<file path="src/rtl/blit_ctrl.sv">
// blit_ctrl: blitter sequencer for the blit requester port of the VRAM arbiter.
// Performs rectangular VRAM copy (read then write) or constant fill, one 16-bit
// word per access, with signed per-line source/destination modulo.
//
// Ports:
//   clk, reset_i           clock, asynchronous active-high reset
//   blit_reg_wr_i/num/data XR blit register write (write WORDS to start)
//   blit_vram_sel_o        VRAM request; blit_vram_ack_i grant pulse
//   blit_wr_o, blit_wr_mask_o, blit_addr_o, blit_data_o  access attributes
//   vram_data_i            read data, valid the cycle after a read ack
//   busy_o, done_o         operation in progress, 1-cycle completion pulse
module blit_ctrl #(
  parameter int ADDR_W = 16,
  parameter int CNT_W  = 16
) (
  input  logic              clk,
  input  logic              reset_i,
  input  logic              blit_reg_wr_i,
  input  logic [3:0]        blit_reg_num_i,
  input  logic [15:0]       blit_reg_data_i,
  output logic              blit_vram_sel_o,
  input  logic              blit_vram_ack_i,
  output logic              blit_wr_o,
  output logic [3:0]        blit_wr_mask_o,
  output logic [ADDR_W-1:0] blit_addr_o,
  output logic [15:0]       blit_data_o,
  input  logic [15:0]       vram_data_i,
  output logic              busy_o,
  output logic              done_o
);

  typedef enum logic [1:0] {IDLE, RD_REQ, RD_DATA, WR_REQ} state_t;

  state_t state, state_nxt;

  // configuration registers
  logic [15:0] src_cfg, mod_s, dst_cfg, mod_d, lines_cfg;
  logic        const_mode;
  logic [3:0]  wr_mask;

  // working registers
  logic [ADDR_W-1:0] src_w, dst_w;
  logic [CNT_W-1:0]  word_cnt, line_cnt, words_rld;
  logic [15:0]       data_q;
  logic              done_q;

  logic              cfg_wr, start, wr_ack, last_word, last_line, complete;
  logic [ADDR_W-1:0] mod_s_ext, mod_d_ext;

  // Registers only accept writes while idle; this also drops a WORDS write
  // that coincides with the completing ack.
  assign cfg_wr    = blit_reg_wr_i && (state == IDLE);
  assign start     = cfg_wr && (blit_reg_num_i == 4'd6);
  assign wr_ack    = (state == WR_REQ) && blit_vram_ack_i;
  assign last_word = (word_cnt == '0);
  assign last_line = (line_cnt == '0);
  assign complete  = wr_ack && last_word && last_line;
  assign mod_s_ext = ADDR_W'($signed(mod_s));
  assign mod_d_ext = ADDR_W'($signed(mod_d));

  always_ff @(posedge clk or posedge reset_i) begin
    if (reset_i) state <= IDLE;
    else         state <= state_nxt;
  end

  always_comb begin
    state_nxt       = state;
    blit_vram_sel_o = 1'b0;
    blit_wr_o       = 1'b0;
    blit_wr_mask_o  = 4'hF;
    blit_addr_o     = '0;
    blit_data_o     = '0;
    case (state)
      IDLE: begin
        if (start) state_nxt = const_mode ? WR_REQ : RD_REQ;
      end
      RD_REQ: begin
        blit_vram_sel_o = 1'b1;
        blit_addr_o     = src_w;
        if (blit_vram_ack_i) state_nxt = RD_DATA;
      end
      RD_DATA: begin
        state_nxt = WR_REQ;
      end
      WR_REQ: begin
        blit_vram_sel_o = 1'b1;
        blit_wr_o       = 1'b1;
        blit_wr_mask_o  = wr_mask;
        blit_addr_o     = dst_w;
        blit_data_o     = const_mode ? src_cfg : data_q;
        if (blit_vram_ack_i) begin
          if (complete)        state_nxt = IDLE;
          else if (const_mode) state_nxt = WR_REQ;
          else                 state_nxt = RD_REQ;
        end
      end
      default: state_nxt = IDLE;
    endcase
  end

  always_ff @(posedge clk or posedge reset_i) begin
    if (reset_i) begin
      src_cfg    <= '0;
      mod_s      <= '0;
      dst_cfg    <= '0;
      mod_d      <= '0;
      lines_cfg  <= '0;
      const_mode <= 1'b0;
      wr_mask    <= 4'hF;
      src_w      <= '0;
      dst_w      <= '0;
      word_cnt   <= '0;
      line_cnt   <= '0;
      words_rld  <= '0;
      data_q     <= '0;
      done_q     <= 1'b0;
    end else begin
      done_q <= complete;
      if (cfg_wr) begin
        case (blit_reg_num_i)
          4'd0: src_cfg   <= blit_reg_data_i;
          4'd1: mod_s     <= blit_reg_data_i;
          4'd2: dst_cfg   <= blit_reg_data_i;
          4'd3: mod_d     <= blit_reg_data_i;
          4'd4: lines_cfg <= blit_reg_data_i;
          4'd5: begin
            const_mode <= blit_reg_data_i[0];
            wr_mask    <= blit_reg_data_i[7:4];
          end
          4'd6: begin
            word_cnt  <= CNT_W'(blit_reg_data_i);
            words_rld <= CNT_W'(blit_reg_data_i);
            line_cnt  <= CNT_W'(lines_cfg);
            src_w     <= ADDR_W'(src_cfg);
            dst_w     <= ADDR_W'(dst_cfg);
          end
          default: ;
        endcase
      end
      if (state == RD_DATA) data_q <= vram_data_i;
      if (wr_ack && !complete) begin
        if (last_word) begin
          if (!const_mode) src_w <= src_w + ADDR_W'(1) + mod_s_ext;
          dst_w    <= dst_w + ADDR_W'(1) + mod_d_ext;
          word_cnt <= words_rld;
          line_cnt <= line_cnt - CNT_W'(1);
        end else begin
          if (!const_mode) src_w <= src_w + ADDR_W'(1);
          dst_w    <= dst_w + ADDR_W'(1);
          word_cnt <= word_cnt - CNT_W'(1);
        end
      end
    end
  end

  assign busy_o = (state != IDLE);
  assign done_o = done_q;

endmodule

</file>
<file path="config.mk">
export PLATFORM = asap7
export DESIGN_NAME = blit_ctrl
export DESIGN_NICKNAME = d
export VERILOG_FILES = /design/src/rtl/blit_ctrl.sv
export SDC_FILE = /design/constraint.sdc
export NUM_CORES = 1
export LEC_CHECK = 0
export BUFFER_PORTS_ARGS = -buffer_cell BUFx2_ASAP7_75t_R
export CAP_MARGIN = 0
export CORE_ASPECT_RATIO = 1.75
export CORE_MARGIN = 1
export CORE_UTILIZATION = 40
export CORNER = BC
export DETAILED_ROUTE_END_ITERATION = 10
export HOLD_SLACK_MARGIN = 12.0
export SLEW_MARGIN = 10
export SYNTH_ARGS = -nofsm -noshare
export SYNTH_HDL_FRONTEND = slang
export SYNTH_SLANG_ARGS = --single-unit
</file>
<file path="constraint.sdc">
# times in ps, capacitances in fF
create_clock -name clk -period 835 [get_ports clk]
set_input_delay 250.5 -clock clk [delete_from_list [all_inputs] [get_ports clk]]
set_output_delay 250.5 -clock clk [all_outputs]
set_load 2 [all_outputs]
</file>
==> impl_metrics.toml, run 1 <==
[outcome]
run_status = "finished, final reports clean"

[synth]
synth-seq-cells = 184
yosysSeqAreaShare = 0.389
synth_top_flop_cell = "DFFASRHQNx1"
synth_comb_area_leader = "compound AO/OA/AOI/OAI gates"
synth.avg_cell_area_um2 = 0.140
syn_area_um2 = 179
synth-simple-area-share = 0.209
async_flop_share = 1.00
synthXorXnorAreaFrac = 0.0682
synthAdderAreaFrac = 0.0137
synth_warnings = 1
yosysUniqueCellTypes = 47
synth_compound_area_frac = 0.260
syn_inst = 1277

[pwr]
switchingPower_mw = 0.367
p_sw_frac = 0.343
p_seq_frac = 0.354
p_per_area_nw_per_um2 = 5310
pwr-share-clk = 0.351
p_comb_frac = 0.295
ir_drop_uv = 2380
p_int_mw = 0.704
power_leakage_nw = 122

[cells_and_area]
nNetsFinal = 1516
multi_input_area_um2 = 98.7
final_common_cell = "NAND2x1"
final_cell_mix = "NAND2x1, DFFASRHQNx1, TIEHIx1, OA21x2, INVx1"
final_util = 0.456
syn2layout_area_growth_pct = 12.5
seqCellArea_um2 = 69.8
fillers = 2257
antenna_cells = 0
drive_gt1_frac = 0.341

[floorplan]
fp.dieW_um = 18.0
fp.coreArea_um2 = 443
die_y_um = 30.0
fp.dieArea_um2 = 540
io_pins = 80
initial_core_util = 0.405
rows = 103

[detailed_routing]
viasPerCell = 7.59
firstDrtPassIters = 6
wl_per_cell_um = 2.57
totalWireLength_um = 4350
vias = 12800
antenna_left = 0
drc_errors = 0
drt_iter0_drc = 309

[cts]
cts_sinks = 184
cts-root-buf = "BUFx8"
post-cts-setup-buffers = 0
clk_latency_ps = 67
cts_hold_buffers = 0
cts_max_level = 4
cts_tree = "built"
cts_buffers = 17
clk_pin_slew_ps = 12
cts_buffer_depth = 2
cts_resized = 0

[worst_setup_path]
critPathCaptureType = "output pin"
worstPathMaxFanout = 29
worst_ep_required_time_ps = 585
max_stage_delay_ps = 117
slowest_stage = "DFFASRHQNx1"
path_class = "reg -> out"
startpoint_type = "flop"
arrival_ps = 361
crit_chain = "NOR2x1 -> OA211x2 -> BUFx2"

[placement]
place_congestion = 0.601
place_hpwl_um = 3080
portBuffers = 79

[sta]
final-hold-violation-count = 0
skew_ps = 11.9
setup_viol = 0
fmax_ghz = 1.64
final.min_clock_period_ps = 612
worstMarginPinSlew_ps = 259
rsz0062_at_grt = "false"
drv_slew = 0
slew-limit-headroom = 0.192
tns_ps = 0
fin_crit_sh = 0.732

[worst_hold_path]
hold_path.class = "reg -> reg"

[global_route]
grt_max_degree = 124
grt_pass1_vias = 11400
grt_pass1_wl_um = 6560
grt-ovfl-total = 0
grt_use_total = 0.0974

[job]
maxCapViolCount = 0
-- metrics by stage --
step / power [mW] / hold slack (ps) / std cells / setup slack, ps / cell area, um2
finish: 1.07 / 37.3 / 1692 / 223 / 202
global route: 1.10 / 38.4 / 1692 / 208 / 202
CTS: 1.07 / 37.2 / 1692 / 226 / 202
detailed placement: 0.699 / 39.2 / 1660 / 293 / 193
global placement: 0.697 / 39.3 / 1660 / 296 / 193
floorplan: 0.662 / 38.1 / 1460 / 104 / 187
-- routing by layer --
| metal | track usage | wire length (um) | vias to the layer above |
|---|---|---|---|
| M7 | 0 | 0 | - |
| M6 | 0 | 0 | 2 |
| M5 | 0.0236 | 106 | 2 |
| M4 | 0.0204 | 357 | 65 |
| M3 | 0.211 | 2320 | 666 |
| M2 | 0.218 | 1570 | 7488 |
| M1 | - | - | 4612 |
-- synth_stat cells (4+ instances only) --
master / n / area, um2
NAND2x1: 207 / 18.1
DFFASRHQNx1: 184 / 69.8
OA21x2: 143 / 14.6
INVx1: 89 / 3.89
BUFx2: 75 / 5.47
AO21x1: 66 / 5.77
OA211x2: 65 / 7.58
XNOR2x2: 49 / 7.86
AOI21x1: 39 / 4.55
OR3x1: 39 / 3.41
NOR2x1: 35 / 3.06
AND2x2: 34 / 2.97
OR2x2: 32 / 2.80
AND3x1: 30 / 2.62
XOR2x2: 24 / 3.85
AO221x1: 22 / 3.21
OAI21x1: 19 / 2.22
MAJx2: 14 / 1.84
AND4x1: 10 / 1.02
AO32x1: 8 / 0.933
BUFx3: 8 / 0.700
OAI22x1: 8 / 1.17
OR4x1: 8 / 0.816
AOI211x1: 6 / 1.05
OA22x2: 6 / 0.875
OR5x1: 6 / 0.700
OA31x2: 5 / 1.09
AND5x1: 4 / 0.467
AO31x2: 4 / 0.933
OA222x2: 4 / 0.700
-- power groups by stage --
stage,clock [mW],sequential [mW],combinational [mW]
after floorplan,0,0.369,0.294
after global placement,0,0.385,0.313
after detailed placement,0,0.385,0.315
after CTS,0.378,0.379,0.315
after global routing,0.389,0.381,0.328
final,0.376,0.379,0.315
-- kinds of logic after synthesis --
| group | count (synthesis) |
|---|---|
| and+or+nand+nor | 415 |
| AOI/OAI and AO/OA | 406 |
| DFF | 184 |
| buffers and inverters | 178 |
| xor gates and xnor gates | 76 |
| adders and majority gates | 17 |
| other | 1 |
-- worst max-delay path: cells and delay by family, from the launching register on --
family | cells | cell delay [ps]
AND/OR/NAND/NOR | 1 | 92
AO/OA/AOI/OAI | 1 | 61
buffers and inverters | 1 | 17
flip-flops | 1 | 117
-- path summary, 6_finish.rpt --
kind                                from              to  slack (ps)  cells after the start
hold reg to reg            lines_cfg[15]    line_cnt[15]          37                      1
setup reg to reg             word_cnt[0]        src_w[0]         322                      9
setup / recovery                state[1]  blit_data_o[5]         223                      3
hold / removal             lines_cfg[15]    line_cnt[15]          37                      1
min in group asynchronous        reset_i      data_q[15]         205                      2
max in group asynchronous        reset_i     word_cnt[2]         462                      3
-- final cells by class --
class | instances | share of cell area
Tap cell | 206 | 0.0298
Clock buffer | 17 | 0.0263
Tie cell | 184 | 0.0399
Timing Repair Buffer | 83 | 0.0306
Multi-Input combinational cell | 914 | 0.489
Inverter | 89 | 0.0194
Clock inverter | 15 | 0.0194
Sequential cell | 184 | 0.346
No activity file was read; power rests on OpenSTA's default activity.
==> run 2, diff against run 1 <==
Settings changed: ABC_AREA set to 1.
Clock period 835 ps to 630 ps, I/O delays scaled along.
==> impl_metrics.toml, run 2 <==
[pwr]
ir_drop_uv = 4290
power_leakage_nw = 117
p_per_area_nw_per_um2 = 12400

[detailed_routing]
firstDrtPassIters = 4
drt_iter0_drc = 265
viasPerCell = 6.92
totalWireLength_um = 4710
vias = 13700
drc_errors = 0
wl_per_cell_um = 2.39
antenna_left = 0

[sta]
final.min_clock_period_ps = 490
final-hold-violation-count = 0
drv_slew = 0
fmax_ghz = 2.04
skew_ps = 14.3
setup_viol = 0
slew-limit-headroom = 0.228
tns_ps = 0
fin_crit_sh = 0.778
worstMarginPinSlew_ps = 247
rsz0062_at_grt = "false"

[synth]
synth_warnings = 1
syn_area_um2 = 195
yosysTopAreaCell = "DFFASRHQNx1"
yosys-top-cells-count = "INVx1, NOR2x1, DFFASRHQNx1, NAND2x1, AO21x1"
synth_top_flop_cell = "DFFASRHQNx1"
yosys.cell_count.top_type = "INVx1"
synthTopCellsByArea = "DFFASRHQNx1, NOR2x1, NAND2x1, AO21x1, OAI21x1"
async_flop_share = 1.00
synth-seq-cells = 184
syn_inst = 1522
yosysUniqueCellTypes = 39
synth_top_area_frac = 0.357
yosysSeqAreaShare = 0.357
synth.avg_cell_area_um2 = 0.128

[cells_and_area]
fillers = 2545
final-instance-count-excl-fill = 1974
seqCellArea_um2 = 69.8
nNetsFinal = 1790
multi_input_area_um2 = 110
drive_gt1_frac = 0.185
final_common_cell = "INVx1"
design_area_um2 = 218
syn2layout_area_growth_pct = 11.9
final_cell_mix = "INVx1, NOR2x1, DFFASRHQNx1, TIEHIx1, NAND2x1"
antenna_cells = 0

[worst_setup_path]
critPathCaptureType = "output pin"
slowest_stage = "NOR2x1"
arrival_ps = 301
r2r_setup_slack_ps = 201
worstPathMaxFanout = 39
max_stage_delay_ps = 85
worstRegToRegCells = 11
crit_chain = "NOR2x1 -> OA211x2 -> BUFx2"
path_class = "reg -> out"
worst_ep_required_time_ps = 441
startpoint_type = "flop"
r2r_end = "dst_w[3]"
rr_startpoint = "word_cnt[0]"

[floorplan]
fp.dieW_um = 18.7
io_pins = 80
rows = 107
initial_core_util = 0.406
fp.coreArea_um2 = 480
fp.dieArea_um2 = 584
die_y_um = 31.2

[placement]
place_hpwl_um = 3510
place_congestion = 0.582
place_area_um2 = 211
dp_cells = 1941
portBuffers = 79

[worst_hold_path]
hold_path_startpoint = "words_rld[14]"
hold_path.class = "reg -> reg"
hold_depth = 1
whs_endpoint = "words_rld[14]"

[cts]
cts_buffers = 17
post-cts-setup-buffers = 0
cts_tree = "built"
cts-root-buf = "BUFx8"
cts_resized = 0
cts_hold_buffers = 0
cts_sinks = 184
clk_latency_ps = 67
cts_max_level = 4
cts_buffer_depth = 2
clk_pin_slew_ps = 12

[job]
maxCapViolCount = 0

[global_route]
grt_pass1_vias = 12700
grt_pass1_wl_um = 7120
grt_max_degree = 124
grt-ovfl-total = 0
grt_use_total = 0.0998

[outcome]
run_status = "finished, final reports clean"
==> run 2: changes by cell type after synthesis, sizes merged, moves of 25 or more <==
cell   change
INV      +146
OAI21     +72
XNOR2     -38
AOI21     +28
AO21      +72
NAND3     +27
OA21      -95
OA211     -49
AOI22     +25
OR3       -38
XOR2      +27
NOR2     +194
==> run 2: worst max path at each step <==
stage,start,endpoint,slack [ps],depth (start not counted)
after floorplan,reset_i,wr_mask[0],198,1
after global placement,blit_reg_num_i[0],dst_w[3],111,9
after detailed placement,blit_reg_num_i[0],word_cnt[3],112,9
after CTS,state[0],blit_data_o[6],137,3
after global routing,state[0],blit_data_o[0],126,3
final,state[0],blit_data_o[1],140,3
==> run 2: through the flow <==
step                      utilization  worst slack (ps)  hold WS, ps  power [mW]
final                           0.454               140         37.8        2.71
after global routing            0.454               126         38.9        2.81
after CTS                       0.454               137         37.8        2.72
after detailed placement        0.439               112         37.6        2.23
after global placement          0.439               111         37.4        2.22
after floorplan                     -               198         36.3        2.06
==> run 2: layout make-up <==
class / instances / share of cell area
Timing Repair Buffer: 91 / 0.0325
Inverter: 235 / 0.0478
Sequential cell: 184 / 0.320
Clock buffer: 20 / 0.0272
Clock inverter: 12 / 0.00581
Tap cell: 214 / 0.0286
Tie cell: 184 / 0.0369
Multi-Input combinational cell: 1034 / 0.502
==> run 2: report_power, final <==
part	total [mW]	switching (mW)	internal (mW)
Combinational	1.44	0.815	0.622
Clock	0.487	0.203	0.284
Sequential	0.790	0.166	0.623
Total	2.71	1.18	1.53
==> run 2: logic make-up after synthesis <==
group                      count (synthesis)  share of synthesized area
and+or+nand+nor                          549                      0.272
AOI/OAI and AO/OA                        411                      0.229
buffers and inverters                    303                     0.0809
DFF                                      184                      0.357
xor gates and xnor gates                  65                     0.0534
adders and majority gates                  9                    0.00717
other                                      1                   0.000224
==> run 2: worst max-delay path, delay by kind of cell, from the launching register on <==
kind / cells / cell delay (ps)
AND/OR/NAND/NOR: 1 / 85
AO/OA/AOI/OAI: 1 / 65
flip-flops: 1 / 62
buffers and inverters: 1 / 18
==> run 2: metal layers <==
layer | GRT usage | vias up | wire length [um]
M3 | 0.228 | 612 | 2620
M7 | 0 | - | 0
M2 | 0.209 | 7885 | 1650
M5 | 0.0228 | 0 | 111
M4 | 0.0208 | 66 | 337
M6 | 0 | 0 | 0
M1 | - | 5106 | -
==> run 3, diff against run 2 <==
Clock period 630 ps to 420 ps, I/O delays scaled along.
==> impl_metrics.toml, run 3 (synthesized netlist as in run 2, its figures left out) <==
[outcome]
run_status = "finished, final reports clean"

[cells_and_area]
final_cell_mix = "INVx1, NOR2x1, DFFASRHQNx1, TIEHIx1, NAND2x1"
syn2layout_area_growth_pct = 12.5
design_area_um2 = 220
final_common_cell = "INVx1"
antenna_cells = 0
drive_gt1_frac = 0.191
nNetsFinal = 1804

[detailed_routing]
drt_iter0_drc = 282
wl_m3_um = 2760
wl_per_cell_um = 2.41
vias = 13900
drc_errors = 0
viasPerCell = 6.97
m4_length_um = 324
wl_m2_um = 1620
firstDrtPassIters = 5
totalWireLength_um = 4800
antenna_left = 0

[worst_setup_path]
worst_ep_required_time_ps = 294
slowest_stage = "DFFASRHQNx1"
critPathCaptureType = "output pin"
crit_chain = "NOR2x1 -> BUFx3 -> OA211x2 -> BUFx2"
startpoint_type = "flop"
max_stage_delay_ps = 61
path_class = "reg -> out"
arrival_ps = 264
worstPathMaxFanout = 32

[floorplan]
die_y_um = 31.2
fp.coreArea_um2 = 480
io_pins = 80
fp.dieW_um = 18.7
rows = 107
fp.dieArea_um2 = 584
initial_core_util = 0.406

[sta]
skew_ps = 6.66
tns_ps = 0
worstMarginPinSlew_ps = 215
final.min_clock_period_ps = 390
fin_crit_sh = 0.928
slew-limit-headroom = 0.328
final-hold-violation-count = 0
fmax_ghz = 2.56
setup_viol = 0
drv_slew = 0
rsz0062_at_grt = "false"

[pwr]
power_leakage_nw = 119
p_per_area_nw_per_um2 = 18600
ir_drop_uv = 6040

[job]
maxCapViolCount = 0

[cts]
post-cts-setup-buffers = 0
cts_tree = "built"
clk_latency_ps = 63
cts-root-buf = "BUFx8"
cts_buffers = 17
cts_hold_buffers = 0
cts_buffer_depth = 2
cts_resized = 0
cts_max_level = 4
cts_sinks = 184
clk_pin_slew_ps = 14

[global_route]
grt-ovfl-total = 0
grt_max_degree = 59
grt_pass1_wl_um = 7140
grt_use_total = 0.101
grt_pass1_vias = 12600

[worst_hold_path]
hold_path.class = "reg -> reg"

[placement]
place_hpwl_um = 3630
place_area_um2 = 212
portBuffers = 79
place_congestion = 0.588
run 3: cell types whose count changed in the layout (fill, tap and decap cells not counted):
cell | before | now
BUFx16f | 17 | 16
BUFx2 | 79 | 82
BUFx3 | 10 | 21
BUFx6f | 1 | 5
BUFx8 | 2 | 3
INVx3 | 6 | 4
INVx5 | 4 | 2
run 3: worst paths after layout:
path	startpoint	to	slack, ps	depth (start not counted)
hold reg to reg	line_cnt[8]	line_cnt[8]	38	1
min in group asynchronous	reset_i	line_cnt[8]	74	2
max in group asynchronous	reset_i	mod_s[5]	226	3
setup reg to reg	dst_w[0]	dst_w[13]	75	15
setup / recovery	state[0]	blit_data_o[6]	30	4
hold / removal	line_cnt[8]	line_cnt[8]	38	1
run 3: per-layer routing:
layer | part of all wire | GRT usage | up-vias
M1 | - | - | 5134
M2 | 0.34 | 0.204 | 8029
M3 | 0.58 | 0.240 | 633
M4 | 0.068 | 0.0181 | 54
M5 | 0.018 | 0.0204 | 0
M6 | 0 | 0 | 0
M7 | 0 | 0 | -
run 3: report_power, final:
group / leakage [nW] / switching [mW] / total (mW) / internal, mW
Combinational: 91.4 / 1.23 / 2.16 / 0.934
Clock: 6.80 / 0.292 / 0.730 / 0.438
Sequential: 20.8 / 0.256 / 1.19 / 0.936
run 3: worst max-delay path, delay by kind of cell (launching register included):
kind            cells  cell delay [ps]
buf+inv             2               53
flops               1               61
compound gates      1               39
simple gates        1               38
run 3: through the flow:
| step | total power, mW | cells | hold slack [ps] | worst slack [ps] | utilization |
|---|---|---|---|---|---|
| after floorplan | 3.08 | 1705 | 36.3 | 50.7 | - |
| after global placement | 3.35 | 1956 | 37.3 | 83.1 | 0.442 |
| after detailed placement | 3.36 | 1956 | 37.9 | 82.7 | 0.442 |
| after CTS | 4.10 | 1988 | 38.1 | 28.1 | 0.457 |
| after global routing | 4.22 | 1988 | 39.2 | 20.2 | 0.457 |
| final | 4.08 | 1988 | 38.1 | 30.1 | 0.457 |
run 3: layout make-up:
class	count	area (um2)
fillers	2555	261
multi-input cells	1034	110
flip-flops and latches	184	69.8
inverters	235	10.4
repair buffers	105	8.33
tie cells	184	8.05
clock buffers	24	6.34
well taps	214	6.24
clock inverters	8	0.919
